`src/rtl/armcpu_mem_pkg.sv`:
```
// Shared types and constants for the memory port arbiter.
// Holds the FSM encoding, port ids and the read-wait default.
package armcpu_mem_pkg;

  typedef enum logic [2:0] {
    ST_IDLE     = 3'd0,
    ST_READ     = 3'd1,
    ST_WR_ISSUE = 3'd2,
    ST_WR_WAIT  = 3'd3,
    ST_DONE     = 3'd4
  } arb_state_t;

  typedef enum logic {
    PORT_IF = 1'b0,
    PORT_D  = 1'b1
  } port_id_t;

  localparam int READ_WAIT_CYCLES_DEF = 1;

  // Wide enough for the largest legal read-wait setting (7).
  localparam int CNT_W = 3;

  // Fetches are always word-aligned before reaching memory.
  function automatic logic [31:0] word_align(
    input logic [31:0] a
  );
    return a & 32'hFFFF_FFFC;
  endfunction

endpackage

```
`src/rtl/mem_rr_pick.sv`:
```
// Two-way round-robin pick between fetch and data ports.
// Under contention the port not granted last time wins.
module mem_rr_pick
  import armcpu_mem_pkg::*;
(
  input  logic     if_req,
  input  logic     d_req,
  input  port_id_t last,
  output port_id_t grant
);

  // Lone requester wins outright; contention alternates.
  always_comb begin
    grant = PORT_IF;
    if (if_req && d_req) begin
      if (last == PORT_IF) grant = PORT_D;
      else                 grant = PORT_IF;
    end else if (d_req) begin
      grant = PORT_D;
    end
  end

endmodule

```
`src/rtl/mem_port_arbiter.sv`:
```
// Arbitrates fetch and data ports onto one memory controller.
// One transaction at a time; acks are single-cycle pulses.
module mem_port_arbiter
  import armcpu_mem_pkg::*;
#(
  parameter int READ_WAIT_CYCLES = READ_WAIT_CYCLES_DEF
) (
  input  logic        clk,
  input  logic        rst,
  input  logic        if_req,
  input  logic [31:0] if_addr,
  output logic [31:0] if_rdata,
  output logic        if_ack,
  input  logic        d_req,
  input  logic        d_we,
  input  logic [31:0] d_addr,
  input  logic [31:0] d_wdata,
  output logic [31:0] d_rdata,
  output logic        d_ack,
  output logic        d_err,
  output logic        mem_is_write,
  output logic [31:0] mem_addr,
  output logic [31:0] mem_data_in,
  input  logic [31:0] mem_data_out,
  input  logic        mem_busy
);

  localparam logic [CNT_W:0] RWC =
    (CNT_W+1)'(READ_WAIT_CYCLES);

  arb_state_t state;
  arb_state_t state_nxt;

  port_id_t owner;
  port_id_t last;
  port_id_t pick;

  logic [31:0] addr_q;
  logic [31:0] wdata_q;
  logic [31:0] if_rdata_q;
  logic [31:0] d_rdata_q;
  logic        err_q;

  logic [CNT_W-1:0] cnt;
  logic [CNT_W:0]   cnt_inc;

  logic grant;
  logic d_unaligned;
  logic rd_hit;

  mem_rr_pick u_pick (
    .if_req (if_req),
    .d_req  (d_req),
    .last   (last),
    .grant  (pick)
  );

  assign grant       = (if_req | d_req) & ~mem_busy;
  assign d_unaligned = d_addr[1:0] != 2'b00;
  assign cnt_inc     = {1'b0, cnt} + (CNT_W+1)'(1);
  assign rd_hit      = ~mem_busy && (cnt_inc == RWC);

  // State register, cleared straight to IDLE on reset.
  always_ff @(posedge clk or posedge rst) begin
    if (rst) state <= ST_IDLE;
    else     state <= state_nxt;
  end

  // Next-state: grant in IDLE, wait out memory, single DONE.
  always_comb begin
    state_nxt = state;
    unique case (state)
      ST_IDLE: begin
        if (grant) begin
          if (pick == PORT_IF)  state_nxt = ST_READ;
          else if (d_unaligned) state_nxt = ST_DONE;
          else if (d_we)        state_nxt = ST_WR_ISSUE;
          else                  state_nxt = ST_READ;
        end
      end
      ST_READ: begin
        if (rd_hit) state_nxt = ST_DONE;
      end
      ST_WR_ISSUE: state_nxt = ST_WR_WAIT;
      ST_WR_WAIT: begin
        if (!mem_busy) state_nxt = ST_DONE;
      end
      ST_DONE: state_nxt = ST_IDLE;
      default: state_nxt = ST_IDLE;
    endcase
  end

  // Outputs decoded from state so reset clears them at once.
  always_comb begin
    if_ack       = 1'b0;
    d_ack        = 1'b0;
    d_err        = 1'b0;
    mem_is_write = 1'b0;
    if (state == ST_DONE) begin
      if_ack = owner == PORT_IF;
      d_ack  = owner == PORT_D;
      d_err  = (owner == PORT_D) && err_q;
    end
    if (state == ST_WR_ISSUE) mem_is_write = 1'b1;
  end

  assign mem_addr    = addr_q;
  assign mem_data_in = wdata_q;
  assign if_rdata    = if_rdata_q;
  assign d_rdata     = d_rdata_q;

  // Grant latching, read-wait counting and rdata capture.
  always_ff @(posedge clk or posedge rst) begin
    if (rst) begin
      owner      <= PORT_IF;
      last       <= PORT_IF;
      addr_q     <= '0;
      wdata_q    <= '0;
      err_q      <= 1'b0;
      cnt        <= '0;
      if_rdata_q <= '0;
      d_rdata_q  <= '0;
    end else begin
      unique case (state)
        ST_IDLE: begin
          cnt <= '0;
          if (grant) begin
            owner <= pick;
            last  <= pick;
            if (pick == PORT_D) begin
              addr_q  <= d_addr;
              wdata_q <= d_wdata;
              err_q   <= d_unaligned;
            end else begin
              addr_q <= word_align(if_addr);
              err_q  <= 1'b0;
            end
          end
        end
        ST_READ: begin
          if (mem_busy) cnt <= '0;
          else          cnt <= cnt_inc[CNT_W-1:0];
          if (rd_hit) begin
            if (owner == PORT_D) d_rdata_q  <= mem_data_out;
            else                 if_rdata_q <= mem_data_out;
          end
        end
        default: ;
      endcase
    end
  end

endmodule

```
`config.mk`:
```
export PLATFORM = asap7
export DESIGN_NAME = mem_port_arbiter
export DESIGN_NICKNAME = d
export VERILOG_FILES = /design/src/rtl/armcpu_mem_pkg.sv /design/src/rtl/mem_rr_pick.sv /design/src/rtl/mem_port_arbiter.sv
export SDC_FILE = /design/constraint.sdc
export NUM_CORES = 1
export LEC_CHECK = 0
export ABC_CLOCK_PERIOD_IN_PS = 580
export CORE_MARGIN = 1.2
export CORE_UTILIZATION = 60
export CORNER = TC
export CTS_BUF_LIST = BUFx4_ASAP7_75t_R
export CTS_CLUSTER_DIAMETER = 15
export CTS_CLUSTER_SIZE = 14
export DETAILED_ROUTE_END_ITERATION = 8
export DONT_BUFFER_PORTS = 1
export GPL_ROUTABILITY_DRIVEN = 0
export PLACE_DENSITY = 0.88
export SYNTH_ARGS = -nofsm -noshare
export SYNTH_HDL_FRONTEND = slang
export SYNTH_SLANG_ARGS = --single-unit
```
`constraint.sdc`:
```
# times in ps, capacitances in fF
create_clock -name clk -period 580 [get_ports clk]
set_input_delay 116 -clock clk [delete_from_list [all_inputs] [get_ports clk]]
set_output_delay 116 -clock clk [all_outputs]
set_load 2 [all_outputs]
```
==> run_results.csv, run 1 <==
group,metric,value,unit
worst_setup_path,crit_chain,"NAND2x2 -> OR5x1 -> BUFx6f -> NAND2x1 -> OA21x2",
drt,totalWireLength,2100,microns
power_and_ir_drop,powerDensity,12200,nW/um^2
yosys,synth_seq_cells,136,
place,portBuffers,0,
cells_and_area,layout-drive-gt1-share,0.260,
power_and_ir_drop,clkPwrFrac,0.135,
sta,worstMarginPinSlew,206,ps
die,die_h,15.2,microns
worst_setup_path,endpoint_kind,"flop",
cells_and_area,syn2layout_area_growth,6.77,%
worst_setup_path,cp_data_arrival_time,465,ps
worst_setup_path,crit_path_start_kind,"flop",
global_route,grt.total_usage,0.109,
drt,via_per_inst,7.27,
power_and_ir_drop,swShare,0.384,
yosys,netlist_instances,679,
sta,relSlewSlack,0.357,
drt,drt_first_pass_iters,4,
clocking,postCtsHoldBufs,0,
clocking,postCtsSetupRepairBufs,0,
yosys,synth_comb_area_leader,"compound AO/OA/AOI/OAI gates",
yosys,synth_xor_area_frac,0,
cells_and_area,postLayoutCellArea,105,sq um
worst_setup_path,cp.required,638,ps
die,coreArea,158,sq um
cells_and_area,fillCellCount,775,
global_route,grt_max_degree,79,
clocking,clockBufferDepth,2,
yosys,synthDistinctLibCells,28,
drt,vias,6532,
clocking,clock-root-buffer,"BUFx4",
sta,rsz0062_at_grt,"no",
yosys,synth-simple-area-share,0.139,
sta,hold_viol,0,
drt,postRouteAntennaNets,0,
worst_setup_path,startpoint,"state[1]$_DFFE_PP0P_",
die,die_w,15.2,microns
yosys,avgSynthCellArea,0.145,sq um
worst_setup_path,max_stage_delay,123,ps
yosys,syn_area,98.3,sq um
clocking,clk_latency,74,ps
yosys,ys_warn_count,1,
drt,wire_per_inst,2.34,microns
status,status,"completed",
cells_and_area,seqCellArea,51.6,sq um
die,start_util,0.621,
die,rows,46,
sta,period_minus_slack,407,ps
sta,fin_worst_skew,5.45,ps
sta,setup-violations-final,0,
worst_setup_path,worstReg2RegStart,"state[1]$_DFFE_PP0P_",
min_path,hold_start,"d_addr[1]",
clocking,cts_sinks,136,
power_and_ir_drop,combPwrFrac,0.418,
min_path,hold_class,"input pin to flop",
cells_and_area,fin_nets,928,
global_route,grt_first_pass_wirelength,3200,microns
die,ios,266,
yosys,seq_area_frac_synth,0.525,
cells_and_area,multi_input_area,34.7,sq um
power_and_ir_drop,internal_power,0.000785,W
clocking,cts_tree,"built",
clocking,cts.clk_slew.worst_paths,23,ps
power_and_ir_drop,finalPower,0.00127,W
worst_setup_path,critPathSlowestCell,"OR5x1",
global_route,grt_pass1_vias,6161,
worst_setup_path,crit_path_max_fanout,44,
drt,drt-initial-drc-count,266,
sta,slew_violations,0,
place,place.detailed.hpwl,1590,microns
cells_and_area,diodes,0,
place,dpl.cell_count,867,
sta,achievable-frequency,2.46,GHz
place,post_dp_cell_area,102,sq um
yosys,synth_compound_area_frac,0.214,
yosys,synth_fa_ha_area_frac,0,
global_route,overflow,0,
clocking,htreeDepth,4,
flow_run,drv_cap,0,
power_and_ir_drop,p_switching,0.000490,W
clocking,cts_resized,0,
die,die_area,231,sq um
power_and_ir_drop,peakVddDrop,3.15,mV
power_and_ir_drop,p_seq_frac,0.447,
worst_setup_path,worstSetupPathType,"flop to flop",
sta,post-route-period-util,0.701,
sta,setup_tns,0,ps
power_and_ir_drop,p_leak,64.6,nW
drt,drc,0,
cells_and_area,final_cell_count_no_fill,899,
clocking,numCtsBuffers,17,
==> layout by cell type, fill, tap and decap left out, drive strengths merged <==
cell       instances
AND3               4
OR4                2
INV              149
NAND2             99
OR3               32
OA211             33
AO22               2
OR2                3
NOR2               4
NAND3              1
NOR3               1
DFFASRHQN        136
AO21              36
AOI22              1
BUF               29
TIEHI            136
AO32               1
AND2               1
AND4               2
OAI21              3
OA21             129
OR5                3
==> synth_stat cells <==
| cell type | number | share of area |
|---|---|---|
| AOI22x1 | 1 | 0.0015 |
| INVx1 | 137 | 0.061 |
| OAI21x1 | 3 | 0.0036 |
| OR4x1 | 2 | 0.0021 |
| AND2x2 | 1 | 0.00089 |
| DFFASRHQNx1 | 136 | 0.52 |
| BUFx6f | 14 | 0.021 |
| AND3x1 | 4 | 0.0036 |
| OR2x2 | 3 | 0.0027 |
| NOR2x2 | 1 | 0.0015 |
| BUFx2 | 17 | 0.013 |
| OR5x1 | 3 | 0.0036 |
| AO21x1 | 36 | 0.032 |
| OA21x2 | 129 | 0.13 |
| TIEHIx1 | 1 | 0.00045 |
| NOR3x1 | 1 | 0.0016 |
| NOR2x1 | 3 | 0.0027 |
| NAND2x1 | 98 | 0.087 |
| NAND2x2 | 1 | 0.0015 |
| BUFx4f | 4 | 0.0047 |
| AO22x1 | 2 | 0.0027 |
| AO32x1 | 1 | 0.0012 |
| OR3x1 | 32 | 0.028 |
| NAND3x1 | 1 | 0.0016 |
| AND4x1 | 2 | 0.0021 |
| OA211x2 | 33 | 0.039 |
| BUFx3 | 7 | 0.0062 |
| BUFx12f | 6 | 0.016 |
==> final timing paths <==
check	end	slack, ps	depth (start not counted)
max	d_rdata[7]$_DFFE_PP0P_	173	5
min in group asynchronous	mem_addr[15]$_DFFE_PP0P_	47	1
max in group asynchronous	mem_data_in[2]$_DFFE_PP0P_	376	2
max reg2reg	d_rdata[7]$_DFFE_PP0P_	173	5
min reg2reg	if_rdata[0]$_DFFE_PP0P_	70	2
min	mem_addr[1]$_DFFE_PP0P_	41	1
==> worst max-delay path, delay by kind of cell, from the launching register on <==
kind                   cells  cell delay [ps]
and+or+nand+nor            3              177
AOI/OAI and AO/OA          1               25
DFF                        1              100
buffers and inverters      1               63
==> final cells by class <==
class / instances / area share
tie cells: 136 / 0.0567
clock buffers: 20 / 0.0195
repair buffers: 9 / 0.00917
flip-flops and latches: 136 / 0.491
inverters: 137 / 0.0575
multi-input cells: 357 / 0.331
well taps: 92 / 0.0256
clock inverters: 12 / 0.00903
==> state kept, by name (all words and copies together) (netlist names) <==
signal	count
state	3
mem_addr	32
d_rdata	32
if_rdata	32
last	1
mem_data_in	32
cnt	3
err_q	1
==> cell families after synthesis <==
kind of cell,Yosys count
other,1
and+or+nand+nor,152
DFF,136
buffers and inverters,185
AOI/OAI and AO/OA,205
==> power by group through the flow <==
stage,clock [W],combinational [W],sequential (W)
global route,0.000183,0.000558,0.000578
finish,0.000172,0.000533,0.000570
CTS,0.000173,0.000534,0.000570
global placement,0,0.000521,0.000575
floorplan,0,0.000523,0.000562
detailed placement,0,0.000532,0.000578
==> layer usage <==
layer	wire, microns	global-route usage
M2	593	0.218
M3	953	0.203
M4	370	0.0664
M5	186	0.0547
M6	0	0
M7	0	0
==> per-stage QoR <==
stage	utilization	setup slack [ps]	hold slack, ps
finish	0.663	173	41.3
global route	0.663	165	35.8
CTS	0.663	175	40.7
detailed placement	0.644	191	70.3
global placement	0.644	197	70.5
floorplan	-	96.9	68.4
Power figures use the tool's default switching activity.
==> inputs of run 2 (changes only) <==
--- a/config.mk
+++ b/config.mk
@@ -5,9 +5,9 @@
 export SDC_FILE = /design/constraint.sdc
 export NUM_CORES = 1
 export LEC_CHECK = 0
-export ABC_CLOCK_PERIOD_IN_PS = 580
+export ABC_CLOCK_PERIOD_IN_PS = 360
 export CORE_MARGIN = 1.2
-export CORE_UTILIZATION = 60
+export CORE_UTILIZATION = 59
 export CORNER = TC
 export CTS_BUF_LIST = BUFx4_ASAP7_75t_R
 export CTS_CLUSTER_DIAMETER = 15
@@ -15,7 +15,7 @@
 export DETAILED_ROUTE_END_ITERATION = 8
 export DONT_BUFFER_PORTS = 1
 export GPL_ROUTABILITY_DRIVEN = 0
-export PLACE_DENSITY = 0.88
+export PLACE_DENSITY = 0.9
 export SYNTH_ARGS = -nofsm -noshare
 export SYNTH_HDL_FRONTEND = slang
 export SYNTH_SLANG_ARGS = --single-unit
==> constraint.sdc (replaced) <==
# times in ps, capacitances in fF
create_clock -name clk -period 360 [get_ports clk]
set_input_delay 72 -clock clk [delete_from_list [all_inputs] [get_ports clk]]
set_output_delay 72 -clock clk [all_outputs]
set_load 2 [all_outputs]
==> run 2 against run 1 <==
Setup slack got worse by 160 ps. Hold slack got worse by 28 ps. Register-to-register slack got worse by 120 ps. Count of clock-buffer cells in the layout fell by 3. First-iteration DRC count fell by 29%. Clock skew fell by 0.25 ps. Combinational power rose by 65%. Final cell count rose by 5.1%. Largest cell class unchanged. Non-clock buffer count rose by 44. Flip-flop and latch count did not move.
==> run_results.csv, run 2 (synthesized netlist as in run 1, its figures left out) <==
group,metric,value,unit
die,start_util,0.603,
status,status,"completed",
drt,drt-initial-drc-count,190,
drt,vias,6594,
global_route,grt_pass1_vias,6289,
cells_and_area,fin_nets,972,
cells_and_area,diodes,0,
worst_setup_path,cpMostUsedCell,"INVx1",
drt,drc,0,
sta,slew_violations,0,
global_route,overflow,0,
power_and_ir_drop,finalPower,0.00207,W
worst_setup_path,critPathSlowestCell,"DFFASRHQNx1",
worst_setup_path,endpoint_kind,"output pin",
sta,setup_tns,0,ps
worst_setup_path,crit_chain,"INVx1 -> AND4x1 -> NAND2x1 -> INVx1",
sta,fin_worst_skew,5.20,ps
global_route,grt_max_degree,65,
clocking,cts_resized,0,
drt,m3WireLength,906,microns
power_and_ir_drop,powerDensity,19000,nW/um^2
cells_and_area,layout-drive-gt1-share,0.298,
clocking,clockBufferDepth,2,
clocking,cts_tree,"built",
worst_setup_path,max_stage_delay,93,ps
sta,hold_viol,0,
clocking,cts.clk_slew.worst_paths,25,ps
worst_setup_path,crit_path_start_kind,"flop",
die,die_area,234,sq um
sta,relSlewSlack,0.535,
sta,setup-violations-final,0,
worst_setup_path,cp_data_arrival_time,271,ps
worst_setup_path,cp.required,288,ps
cells_and_area,postLayoutCellArea,109,sq um
place,portBuffers,0,
die,coreArea,163,sq um
drt,totalWireLength,2060,microns
worst_setup_path,worstSetupPathType,"flop to output pin",
drt,drt_first_pass_iters,5,
drt,m2_length,648,microns
power_and_ir_drop,p_leak,68.7,nW
sta,period_minus_slack,343,ps
cells_and_area,syn2layout_area_growth,10.7,%
clocking,clk_latency,74,ps
global_route,grt_first_pass_wirelength,3220,microns
sta,post-route-period-util,0.954,
min_path,hold_class,"input pin to flop",
place,dpl.cell_count,875,
clocking,htreeDepth,4,
die,rows,47,
worst_setup_path,crit_path_max_fanout,8,
drt,wire_per_inst,2.18,microns
sta,rsz0062_at_grt,"no",
flow_run,drv_cap,0,
sta,worstMarginPinSlew,149,ps
clocking,numCtsBuffers,17,
place,post_dp_cell_area,103,sq um
drt,via_per_inst,6.98,
worst_setup_path,crit_family,"flip-flops",
clocking,clock-root-buffer,"BUFx4",
clocking,postCtsSetupRepairBufs,0,
power_and_ir_drop,peakVddDrop,5.02,mV
global_route,grt.total_usage,0.108,
worst_setup_path,crit_buf_inv,2,
cells_and_area,mostFrequentLayoutCells,"INVx1 (136), DFFASRHQNx1 (136), TIEHIx1 (136), OA21x2 (129), NAND2x1 (98)",
place,place.detailed.hpwl,1490,microns
cells_and_area,final_cell_count_no_fill,945,
die,ios,266,
clocking,cts_sinks,136,
die,die_w,15.3,microns
sta,achievable-frequency,2.91,GHz
drt,wl_m4,360,microns
die,die_h,15.3,microns
drt,postRouteAntennaNets,0,
run 2: worst paths after layout:
| kind | depth (start not counted) | slack [ps] | start | endpoint |
|---|---|---|---|---|
| min in group asynchronous | 2 | 19 | rst | d_rdata[12]$_DFFE_PP0P_ |
| min reg2reg | 2 | 69 | if_rdata[9]$_DFFE_PP0P_ | if_rdata[9]$_DFFE_PP0P_ |
| max in group asynchronous | 3 | 223 | rst | mem_data_in[13]$_DFFE_PP0P_ |
| min | 2 | 14 | d_addr[1] | mem_addr[1]$_DFFE_PP0P_ |
| max reg2reg | 5 | 52 | state[2]$_DFFE_PP0P_ | d_rdata[0]$_DFFE_PP0P_ |
| max | 4 | 17 | state[2]$_DFFE_PP0P_ | d_err |
run 2: per-layer routing:
layer,track usage,vias up,part of all wire
M1,-,2342,-
M2,0.235,3506,0.31
M3,0.195,602,0.44
M4,0.0646,144,0.17
M5,0.0423,0,0.071
M6,0,0,0
M7,0,-,0
run 2: power by group:
part           switching [W]  internal, W  total, W  leakage (nW)
clock               0.000176     0.000104  0.000279          3.46
combinational       0.000483     0.000393  0.000877          39.7
sequential          0.000141     0.000772  0.000913          25.5
total               0.000800      0.00127   0.00207          68.7
run 2: repair_timing:
| item | 4_1_cts | 5_1_grt |
|---|---|---|
| endpoints found under the setup margin | 0 | 0 |
| hold buffers | 35 | 3 |
| hold endpoints to repair | 63 | 12 |
run 2: metrics by stage:
step / hold slack, ps / util / setup WS (ps)
floorplan: 68.4 / - / 113
global placement: 70.1 / 0.630 / 70.6
detailed placement: 70.1 / 0.630 / 68.1
CTS: 0.0908 / 0.666 / 16.6
global route: 7.09 / 0.667 / 3.80
finish: 13.6 / 0.667 / 16.6
run 2: worst reg2reg max path: cells and delay by family (launching register included):
| kind | cells | stage delay (ps) |
|---|---|---|
| and+or+nand+nor | 3 | 136 |
| DFF | 1 | 92 |
| buffers and inverters | 1 | 36 |
| AOI/OAI and AO/OA | 1 | 25 |
run 2: final cells by class:
class                           count  area (sq um)
Clock buffer                       17          1.74
Clock inverter                     15          1.47
Fill cell                         778          54.3
Inverter                          137          6.04
Multi-Input combinational cell    357          34.7
Sequential cell                   136          51.6
Tap cell                           94          2.74
Tie cell                          136          5.95
Timing Repair Buffer               53          4.55
